**config.mk**
```make
export PLATFORM = asap7
export DESIGN_NAME = vram_arbiter
export DESIGN_NICKNAME = d
export VERILOG_FILES = /design/src/rtl/vram_arbiter.sv
export SDC_FILE = /design/constraint.sdc
export NUM_CORES = 1
export LEC_CHECK = 0
export BUFFER_PORTS_ARGS = -buffer_cell BUFx4_ASAP7_75t_R
export CAP_MARGIN = 20
export CORE_MARGIN = 1.2
export CORE_UTILIZATION = 55
export CORNER = TC
export CTS_BUF_LIST = BUFx16f_ASAP7_75t_R
export DETAILED_ROUTE_END_ITERATION = 7
export PLACE_DENSITY = 0.87
export SYNTH_ARGS = -nofsm -noshare
export SYNTH_HDL_FRONTEND = slang
export SYNTH_SLANG_ARGS = --single-unit
```
**constraint.sdc**
```tcl
# times in ps, capacitances in fF
create_clock -name clk -period 760 [get_ports clk]
set_input_delay 152 -clock clk [delete_from_list [all_inputs] [get_ports clk]]
set_output_delay 152 -clock clk [all_outputs]
set_load 0.5 [all_outputs]
```
**src/rtl/vram_arbiter.sv**
```systemverilog
// Two-requester VRAM port arbiter: round-robin ownership with a bounded burst,
// registered VRAM command outputs, and read data routed back to the issuer.
module vram_arbiter #(
    parameter int ADDR_WIDTH = 15,
    parameter int DATA_WIDTH = 8,
    parameter int MAX_BURST  = 16
) (
    input  logic                  clk,
    input  logic                  reset,

    input  logic                  req0_valid,
    input  logic                  req0_we,
    input  logic [ADDR_WIDTH-1:0] req0_addr,
    input  logic [DATA_WIDTH-1:0] req0_wdata,
    output logic                  req0_ready,
    output logic [DATA_WIDTH-1:0] req0_rdata,
    output logic                  req0_rvalid,

    input  logic                  req1_valid,
    input  logic                  req1_we,
    input  logic [ADDR_WIDTH-1:0] req1_addr,
    input  logic [DATA_WIDTH-1:0] req1_wdata,
    output logic                  req1_ready,
    output logic [DATA_WIDTH-1:0] req1_rdata,
    output logic                  req1_rvalid,

    output logic                  vram_we,
    output logic [ADDR_WIDTH-1:0] vram_addr,
    output logic [DATA_WIDTH-1:0] vram_wdata,
    output logic                  vram_re,
    input  logic [DATA_WIDTH-1:0] vram_rdata
);

    localparam int CNT_W = (MAX_BURST > 1) ? $clog2(MAX_BURST) : 1;
    localparam logic [CNT_W-1:0] CNT_LAST = CNT_W'(MAX_BURST - 1);

    typedef enum logic [1:0] {
        IDLE   = 2'd0,
        GRANT0 = 2'd1,
        GRANT1 = 2'd2
    } state_t;

    state_t            state_q, state_d;
    logic [CNT_W-1:0]  burst_q, burst_d;
    logic              last_q, last_d;

    logic                  vram_we_q, vram_re_q;
    logic [ADDR_WIDTH-1:0] vram_addr_q;
    logic [DATA_WIDTH-1:0] vram_wdata_q;

    logic                  rd_vld_p1_q;
    logic                  rd_id_p1_q;
    logic                  rvalid0_q, rvalid1_q;
    logic [DATA_WIDTH-1:0] rdata0_q, rdata1_q;

    logic                  acc0, acc1, acc_any;
    logic                  cmd_we;
    logic [ADDR_WIDTH-1:0] cmd_addr;
    logic [DATA_WIDTH-1:0] cmd_wdata;

    // Ready comes from the grant state alone so it never loops back on valid.
    assign req0_ready = (state_q == GRANT0);
    assign req1_ready = (state_q == GRANT1);
    assign acc0       = req0_ready & req0_valid;
    assign acc1       = req1_ready & req1_valid;
    assign acc_any    = acc0 | acc1;
    assign cmd_we     = acc1 ? req1_we    : req0_we;
    assign cmd_addr   = acc1 ? req1_addr  : req0_addr;
    assign cmd_wdata  = acc1 ? req1_wdata : req0_wdata;

    // Grant state, burst counter and round-robin owner registers.
    always_ff @(posedge clk) begin
        if (reset) begin
            state_q <= IDLE;
            burst_q <= '0;
            last_q  <= 1'b1;
        end else begin
            state_q <= state_d;
            burst_q <= burst_d;
            last_q  <= last_d;
        end
    end

    // Next grant: bounded burst while the other side waits, zero-gap handover.
    always_comb begin
        state_d = state_q;
        burst_d = burst_q;
        last_d  = last_q;
        case (state_q)
            IDLE: begin
                burst_d = '0;
                if (req0_valid && (!req1_valid || last_q)) begin
                    state_d = GRANT0;
                    last_d  = 1'b0;
                end else if (req1_valid) begin
                    state_d = GRANT1;
                    last_d  = 1'b1;
                end
            end
            GRANT0: begin
                if (req0_valid) begin
                    if (burst_q == CNT_LAST && req1_valid) begin
                        state_d = GRANT1;
                        burst_d = '0;
                        last_d  = 1'b1;
                    end else if (burst_q != CNT_LAST) begin
                        burst_d = burst_q + CNT_W'(1);
                    end
                end else if (req1_valid) begin
                    state_d = GRANT1;
                    burst_d = '0;
                    last_d  = 1'b1;
                end else begin
                    state_d = IDLE;
                    burst_d = '0;
                end
            end
            GRANT1: begin
                if (req1_valid) begin
                    if (burst_q == CNT_LAST && req0_valid) begin
                        state_d = GRANT0;
                        burst_d = '0;
                        last_d  = 1'b0;
                    end else if (burst_q != CNT_LAST) begin
                        burst_d = burst_q + CNT_W'(1);
                    end
                end else if (req0_valid) begin
                    state_d = GRANT0;
                    burst_d = '0;
                    last_d  = 1'b0;
                end else begin
                    state_d = IDLE;
                    burst_d = '0;
                end
            end
            default: begin
                state_d = IDLE;
                burst_d = '0;
            end
        endcase
    end

    // Register the accepted beat onto the VRAM port; strobes drop when idle.
    always_ff @(posedge clk) begin
        if (reset) begin
            vram_we_q    <= 1'b0;
            vram_re_q    <= 1'b0;
            vram_addr_q  <= '0;
            vram_wdata_q <= '0;
        end else begin
            vram_we_q <= acc_any & cmd_we;
            vram_re_q <= acc_any & ~cmd_we;
            if (acc_any) begin
                vram_addr_q  <= cmd_addr;
                vram_wdata_q <= cmd_wdata;
            end
        end
    end

    // Read tag pipeline: the tag rides with the strobe, then steers the
    // returning VRAM word to the issuing requester.
    always_ff @(posedge clk) begin
        if (reset) begin
            rd_vld_p1_q <= 1'b0;
            rd_id_p1_q  <= 1'b0;
            rvalid0_q   <= 1'b0;
            rvalid1_q   <= 1'b0;
            rdata0_q    <= '0;
            rdata1_q    <= '0;
        end else begin
            rd_vld_p1_q <= acc_any & ~cmd_we;
            rd_id_p1_q  <= acc1;
            rvalid0_q   <= rd_vld_p1_q & ~rd_id_p1_q;
            rvalid1_q   <= rd_vld_p1_q & rd_id_p1_q;
            if (rd_vld_p1_q && !rd_id_p1_q) rdata0_q <= vram_rdata;
            if (rd_vld_p1_q && rd_id_p1_q)  rdata1_q <= vram_rdata;
        end
    end

    assign vram_we     = vram_we_q;
    assign vram_re     = vram_re_q;
    assign vram_addr   = vram_addr_q;
    assign vram_wdata  = vram_wdata_q;
    assign req0_rvalid = rvalid0_q;
    assign req1_rvalid = rvalid1_q;
    assign req0_rdata  = rdata0_q;
    assign req1_rdata  = rdata1_q;

endmodule
```
==> metrics.cfg, run 1 <==
[die]
core-area_um2=63.4
rows=29
initial_core_util_pct=58.0
dieArea_um2=112
die-width_um=10.6
die-height_um=10.6
ios=105

[layout]
area_delta_synth_final_pct=32.6
final_common_cell=BUFx4
final_layout_size_suffix_gt1_share_pct=50.1
diodes=0
post-route-util_pct=76.9
layout_common_cells=BUFx4 (104), DFFHQNx1 (51), INVx1 (48), OA211x2 (42), AO21x1 (34)
final_nets=448
fillers=338

[yosys]
synth-simple-area-share_pct=22.7
synthTopCellsByArea=DFFHQNx1 (40%), OA211x2 (13%), AO21x1 (8.1%), AND4x1 (6.4%), INVx1 (5.7%)
netlist_area_um2=36.8
synth_comb_area_leader=compound AO/OA/AOI/OAI gates
ys_seq_area_share_pct=40.4
yosys.area.top_type=DFFHQNx1
synth_async_sr_flop_share_pct=0
yosys.area.top_type_share_pct=40.4
synth.avg_cell_area_um2=0.122
synth_compound_area_share_pct=24.9
synth_cells=302
syn_nets=362
yosys.cell_types.count=27
synth_xor_area_share_pct=0
synth_seq_cells=51
yosys_warnings=1
postSynth.topFlopCell=DFFHQNx1
synthAdderAreaFrac_pct=0

[worst_setup_path]
critical_path_class=register to output port
critPathLaunchType=register
crit_path_max_fanout=27
crit_arrival_ps=268
worstPathRequired_ps=608
setup.worst_path.start=state_q[1]
rrSetupSlack_ps=418
cp-end-kind=output port
r2r_start=state_q[1]

[route]
drt-pass1-iter-count=2
via_per_inst=6.75
m2_length_um=300
wl_um=810
drtAntennaViolNets=0
drtIter0Drc=65
detail_route.wl_per_cell_um=1.81
vias=3016
drc=0
dr_wl_m4_um=102
wl_m3_um=364

[clock_network]
h-tree-depth=2
tritoncts=built
insertion_delay_ps=41
numCtsBuffers=5
numClockSinks=51
cts_resized=0
cts.clk_slew.worst_paths_ps=12
clock_tree.buffer_depth=2
cts_hold_buf=0
root_buffer=BUFx16f
post-cts-setup-buffers=0

[timing]
setup_violations=0
slew_violations=0
max_freq_mhz=2380
timing_hold_violations_final=0
fin_ws_ps=340
slew_headroom_pct=19.5
fin_crit_sh_pct=55.2
grt_setup_unrepaired=no
finClkSkew_ps=2.96
worst_pin_slew_ps=258
hold_ws_ps=73.7
tns_ps=0
fin_crit_ps=420

[hold_path]
min_from=burst_q[3]
hold_class=register to register

[run_status]
outcome=finished, final reports clean

[grt]
grt_max_degree=49
grt_overflow=0
grt_pass1_vias=2890
grt_util_all_layers_pct=9.02
grt_pass1_wl_mm=1.32

[place]
io_buffers=104
globalplace.congestion=0.524
hpwlAfterDp_um=603
pre_cts_ws_ps=353

[pwr]
powerDensity_nw_per_um2=4460
vdd_drop_max_mv=2.04
leakagePower_nw=52.2
total_power_w=0.000217

[flow_run]
drv_cap=0

==> cell usage after synthesis (2+ instances only) <==
cell      number
OR3x1          3
OAI22x1        2
AND4x2         2
OR2x2         24
OA21x2         2
NAND2x1       14
NOR2x1         6
AND4x1        23
BUFx2         18
INVx1         48
AND3x1         5
OA211x2       42
BUFx3          4
AO21x1        34
DFFHQNx1      51
BUFx6f         3
AND2x2         6
AO22x1         3
OR3x2          2
OAI21x1        2
INVx2          2
==> state kept, by name, summed over array words and instances, names as in the netlist <==
name,count
last_q,1
req1_rvalid,1
req0_rvalid,1
rd_vld_p1_q,1
state_q,2
vram_we,1
vram_wdata,8
rd_id_p1_q,1
req0_rdata,8
vram_addr,15
burst_q,4
req1_rdata,8
==> layout make-up <==
| class | count | area [um^2] | share of cell area, % |
|---|---|---|---|
| multi-input combinational | 175 | 17.5 | 35.8 |
| sequential | 51 | 14.9 | 30.5 |
| timing repair buffer | 104 | 10.6 | 21.8 |
| inverter | 51 | 2.32 | 4.75 |
| tap | 58 | 1.69 | 3.47 |
| clock buffer | 5 | 1.60 | 3.29 |
| clock inverter | 3 | 0.190 | 0.389 |
==> worst paths after layout <==
check / endpoint / cells after the start
worst min register to register: burst_q[3] / 2
worst max register to register: burst_q[2] / 4
worst min-delay path: burst_q[3] / 2
worst max-delay path: req1_ready / 3
==> critical path, cell delays in order, from the launching register on <==
cell and delay (ps):
DFFHQNx1 130, INVx2 38, AND2x2 31, BUFx4 25
==> per-layer routing <==
metal	track usage [%]	vias to the layer above	share of wire [%]
M1	-	1203	-
M2	19.6	1528	37
M3	17.3	234	45
M4	4.14	51	13
M5	3.01	0	5.2
M6	0	0	0
M7	0	-	0
==> where the power goes <==
group	switching, W	leakage (nW)	internal [W]
Sequential	0.00000467	11.3	0.0000897
Clock	0.0000298	2.74	0.0000467
Combinational	0.0000177	38.2	0.0000289
==> per-stage QoR <==
stage / area, um^2 / instances
after floorplan: 36.8 / 302
after global placement: 47.0 / 439
after detailed placement: 47.0 / 439
after CTS: 48.8 / 447
after global routing: 48.8 / 447
final: 48.8 / 447
==> cells by family after synthesis <==
| family | after synthesis |
|---|---|
| buffers and inverters | 76 |
| AOI/OAI and AO/OA | 86 |
| and+or+nand+nor | 89 |
| DFF | 51 |
(Power assumes the default switching activity.)
==> run 2: changes to the inputs <==
CORE_UTILIZATION = 51   (was 55)
PLACE_DENSITY = 0.82   (was 0.87)
clock period = 390 ps   (was 760 ps; I/O delays follow)
==> run 2 against run 1 <==
Against the previous run: critical path depth increased by 1; sequential share of layout area decreased by 0.69 points; clock-buffer cell count increased by 2; global-route usage decreased by 0.46 points; highest routed layer unchanged; worst setup slack got worse by 280 ps; clock skew decreased by 0.59 ps; largest cell class unchanged.
==> metrics.cfg, run 2 (same netlist as run 1, synthesis figures left out) <==
[worst_setup_path]
critPathLaunchType=register
path_cells=INVx5, BUFx3, AND2x2, BUFx4
crit_path_max_fanout=26  ; -3.7%
critical_path_class=register to output port
crit_arrival_ps=252  ; -16 ps
cp-end-kind=output port
max_stage_delay_ps=95  ; -35 ps
slowest_stage=DFFHQNx1
worstPathRequired_ps=312  ; -296 ps

[die]
die-height_um=10.9  ; +3.0%
core-area_um2=68.2  ; +7.6%
die-width_um=10.9  ; +3.0%
dieArea_um2=119  ; +6.0%
ios=105  ; unchanged
initial_core_util_pct=53.9  ; -4.1 points
rows=30  ; +3.4%

[grt]
grt_overflow=0  ; unchanged
grt_pass1_vias=2805  ; -2.9%
grt_util_all_layers_pct=8.56  ; -0.46 points
grt_max_degree=32  ; -35%
grt_pass1_wl_mm=1.35  ; +2.0%

[hold_path]
hold_class=primary input to register

[timing]
timing_hold_violations_final=0  ; unchanged
grt_setup_unrepaired=no
fin_crit_ps=330
fin_crit_sh_pct=84.5
finClkSkew_ps=2.37  ; -0.590 ps
slew_violations=0  ; unchanged
setup_violations=0  ; unchanged
worst_pin_slew_ps=161  ; -96.2 ps
slew_headroom_pct=49.6  ; +30 points
max_freq_mhz=3030
tns_ps=0  ; unchanged

[clock_network]
numCtsBuffers=5  ; unchanged
insertion_delay_ps=41  ; about the same
cts_resized=0  ; unchanged
cts.clk_slew.worst_paths_ps=12  ; about the same
h-tree-depth=2  ; unchanged
cts_hold_buf=0  ; unchanged
tritoncts=built
post-cts-setup-buffers=0  ; unchanged
clock_tree.buffer_depth=2  ; unchanged
numClockSinks=51  ; unchanged
root_buffer=BUFx16f

[place]
globalplace.congestion=0.539  ; +2.9%
io_buffers=104  ; unchanged
hpwlAfterDp_um=630  ; +4.5%

[pwr]
leakagePower_nw=54.0  ; +3.4%
powerDensity_nw_per_um2=9330  ; +110%
vdd_drop_max_mv=3.81  ; +87%
total_power_w=0.000465  ; +110%

[route]
top_layer=M5
wl_um=851  ; +5.1%
detail_route.wl_per_cell_um=1.87  ; +3.4%
drc=0  ; unchanged
dr_wl_m4_um=79  ; -23%
drtAntennaViolNets=0  ; unchanged
vias=3040  ; +0.80%
via_per_inst=6.70  ; -0.76%
wl_m3_um=359  ; -1.4%
drtIter0Drc=123  ; +89%
m2_length_um=364  ; +21%
drt-pass1-iter-count=4  ; +2

[layout]
final_common_cell=BUFx4
fillers=362  ; +7.1%
multi_input_area_um2=17.5  ; unchanged
largest_reg_flops=15  ; unchanged
final_layout_size_suffix_gt1_share_pct=50.8  ; +0.63 points
regArea_um2=14.9  ; unchanged
area_delta_synth_final_pct=35.7
diodes=0  ; unchanged
layout_common_cells=BUFx4 (104), DFFHQNx1 (51), INVx1 (48), OA211x2 (42), AO21x1 (34)
final_nets=453  ; +1.1%

[run_status]
outcome=finished, final reports clean

[flow_run]
drv_cap=0  ; unchanged

==> run 2: cell count changes in the layout (fill, tap and decap cells not counted), sizes merged <==
cell / previous run / this run
INV: 54 / 52
BUF: 109 / 116
==> run 2: stage by stage <==
stage | hold slack, ps | utilization, % | setup slack (ps) | cell area (um^2) | cells
after floorplan | 70.7 | - | 133 | 36.8 | 302
after global placement | 72.5 | 69.7 | 94.8 | 47.5 | 446
after detailed placement | 75.2 | 69.7 | 90.8 | 47.5 | 446
after CTS | 61.0 | 73.1 | 60.8 | 49.9 | 454
after global routing | 60.9 | 73.1 | 53.0 | 49.9 | 454
final | 61.4 | 73.1 | 60.3 | 49.9 | 454
==> run 2: critical path: cells and delay by family (launching register included) <==
family | cells | cell delay [ps]
flops | 1 | 95
buf+inv | 3 | 79
simple gates | 1 | 34
==> run 2: layout make-up <==
cell class / count / area share, %
inverters: 51 / 4.65
well taps: 60 / 3.51
repair buffers: 109 / 22.3
flip-flops and latches: 51 / 29.8
clock inverters: 1 / 0.234
multi-input cells: 175 / 35.0
clock buffers: 7 / 4.50
==> run 2: path summary, 6_finish.rpt <==
path,depth (start not counted),startpoint,slack [ps],end
worst min register to register,2,burst_q[3],75,burst_q[3]
worst min-delay path,2,reset,61,req1_rvalid
worst max-delay path,4,state_q[0],60,req0_ready
worst max register to register,5,state_q[0],108,state_q[1]
==> run 2: power by group <==
part           internal, W  total (W)  switching (W)
sequential        0.000175   0.000182     0.00000702
clock             0.000126   0.000189      0.0000631
combinational    0.0000579  0.0000951      0.0000372
==> run 2: metal layers <==
| layer | track usage [%] | vias to the layer above |
|---|---|---|
| M7 | 0 | - |
| M6 | 0 | 0 |
| M5 | 3.30 | 0 |
| M4 | 2.76 | 49 |
| M3 | 14.8 | 205 |
| M2 | 21.1 | 1573 |
| M1 | - | 1213 |
==> run 3: changes to the inputs <==
CORE_UTILIZATION = 46   (was 51)
PLACE_DENSITY = 0.78   (was 0.82)
clock period = 300 ps   (was 390 ps; I/O delays follow)
==> run 3 against run 2 <==
Against the previous run: via count is 0.46% higher; clock-buffer cell count is 2 lower; critical path depth is 1 lower; clock skew is 0.77 ps higher; flip-flop and latch count stayed put; non-clock buffer count is 8 higher; sequential share of layout area is 0.22 points lower; total power is 20% higher; first-iteration DRC count is 37% lower; critical endpoint is now req1_ready; largest cell class unchanged; highest routed layer unchanged.
==> metrics.cfg, run 3 (same netlist as run 1, synthesis figures left out) <==
[timing]
hold_ws_ps=43.1  ; -18.3 ps
fin_ws_ps=42.6  ; -17.7 ps
tns_ps=0  ; unchanged
fin_crit_ps=257
setup_violations=0  ; unchanged
slew_violations=0  ; unchanged
max_freq_mhz=3890
timing_hold_violations_final=0  ; unchanged
slew_headroom_pct=74.4  ; +25 points
worst_pin_slew_ps=82.0  ; -79.4 ps
grt_setup_unrepaired=no
fin_crit_sh_pct=85.8
finClkSkew_ps=3.14  ; +0.771 ps

[layout]
diodes=0  ; unchanged
largest_reg_flops=15  ; unchanged
final_layout_size_suffix_gt1_share_pct=51.7  ; +0.98 points
fillers=424  ; +17%
area_delta_synth_final_pct=36.7
final_nets=461  ; +1.8%
layout_common_cells=BUFx4 (104), DFFHQNx1 (51), INVx1 (48), OA211x2 (42), AO21x1 (34)
final_common_cell=BUFx4

[route]
wl_um=838  ; -1.5%
via_per_inst=6.55  ; -2.1%
detail_route.wl_per_cell_um=1.80  ; -4.1%
drc=0  ; unchanged
vias=3054  ; +0.46%
drtIter0Drc=77  ; -37%
drtAntennaViolNets=0  ; unchanged
drt-pass1-iter-count=3  ; -1

[clock_network]
cts_resized=0  ; unchanged
insertion_delay_ps=41  ; about the same
clock_tree.buffer_depth=2  ; unchanged
numCtsBuffers=5  ; unchanged
root_buffer=BUFx16f
post-cts-setup-buffers=0  ; unchanged
h-tree-depth=2  ; unchanged
cts_hold_buf=0  ; unchanged
cts.clk_slew.worst_paths_ps=12  ; about the same
tritoncts=built
numClockSinks=51  ; unchanged

[die]
core-area_um2=76.5  ; +12%
initial_core_util_pct=48.1  ; -5.8 points
ios=105  ; unchanged
rows=32  ; +6.7%
die-width_um=11.3  ; +4.1%
die-height_um=11.3  ; +4.1%
dieArea_um2=129  ; +8.4%

[place]
io_buffers=104  ; unchanged
globalplace.congestion=0.548  ; +1.7%
hpwlAfterDp_um=647  ; +2.6%
pre_cts_ws_ps=37.9  ; -52.8 ps

[worst_setup_path]
crit_path_max_fanout=7  ; -73%
cp-end-kind=output port
critical_path_class=register to output port
worstPathRequired_ps=240  ; -72 ps
critPathLaunchType=register
crit_arrival_ps=197  ; -54 ps

[run_status]
outcome=finished, final reports clean

[flow_run]
drv_cap=0  ; unchanged

[pwr]
total_power_w=0.000557  ; +20%
powerDensity_nw_per_um2=11100  ; +19%
vdd_drop_max_mv=3.63  ; -5.0%
leakagePower_nw=54.7  ; +1.2%

[grt]
grt_max_degree=22  ; -31%
grt_pass1_wl_mm=1.33  ; -1.6%
grt_overflow=0  ; unchanged
grt_pass1_vias=2921  ; +4.1%
grt_util_all_layers_pct=7.95  ; -0.62 points

[hold_path]
hold_class=primary input to register

[run 3: final cells by class]
cell class	instances	area (um^2)	share of cell area, %
flip-flops and latches	51	14.9	29.6
clock inverters	3	0.190	0.377
repair buffers	117	11.9	23.7
multi-input cells	175	17.5	34.8
inverters	51	2.32	4.61
clock buffers	5	1.60	3.19
well taps	64	1.87	3.71
[run 3: where the power goes]
part           total [W]  switching (W)  internal [W]
combinational   0.000130      0.0000518     0.0000784
sequential      0.000234     0.00000651      0.000227
clock           0.000193      0.0000748      0.000118
total           0.000557       0.000133      0.000424
[run 3: routing by layer]
layer	wire length (um)	track usage, %	vias up
M1	-	-	1229
M2	324	18.6	1560
M3	363	14.3	217
M4	112	3.86	48
M5	38	2.25	0
M6	0	0	0
M7	0	0	-
[run 3: worst max-delay path: stages, from the launching register on]
cell and delay, ps:
DFFHQNx1 70, BUFx3 37, AND2x2 24, BUFx4 24
[run 3: path summary, 6_finish.rpt]
| check | startpoint | end | slack (ps) | cells past startpoint |
|---|---|---|---|---|
| min | reset | req1_rvalid | 43 | 2 |
| max | state_q[0] | req1_ready | 43 | 3 |
| max reg2reg | state_q[0] | vram_addr[5] | 48 | 5 |
| min reg2reg | burst_q[3] | burst_q[3] | 74 | 2 |
[run 3: metrics by stage]
step / std cells / utilization [%] / instance area (um^2)
5_1_grt: 466 / 65.7 / 50.3
6_report: 466 / 65.7 / 50.3
2_1_floorplan: 302 / - / 36.8
4_1_cts: 466 / 65.7 / 50.3
3_3_place_gp: 458 / 63.3 / 48.5
3_5_place_dp: 458 / 63.3 / 48.5
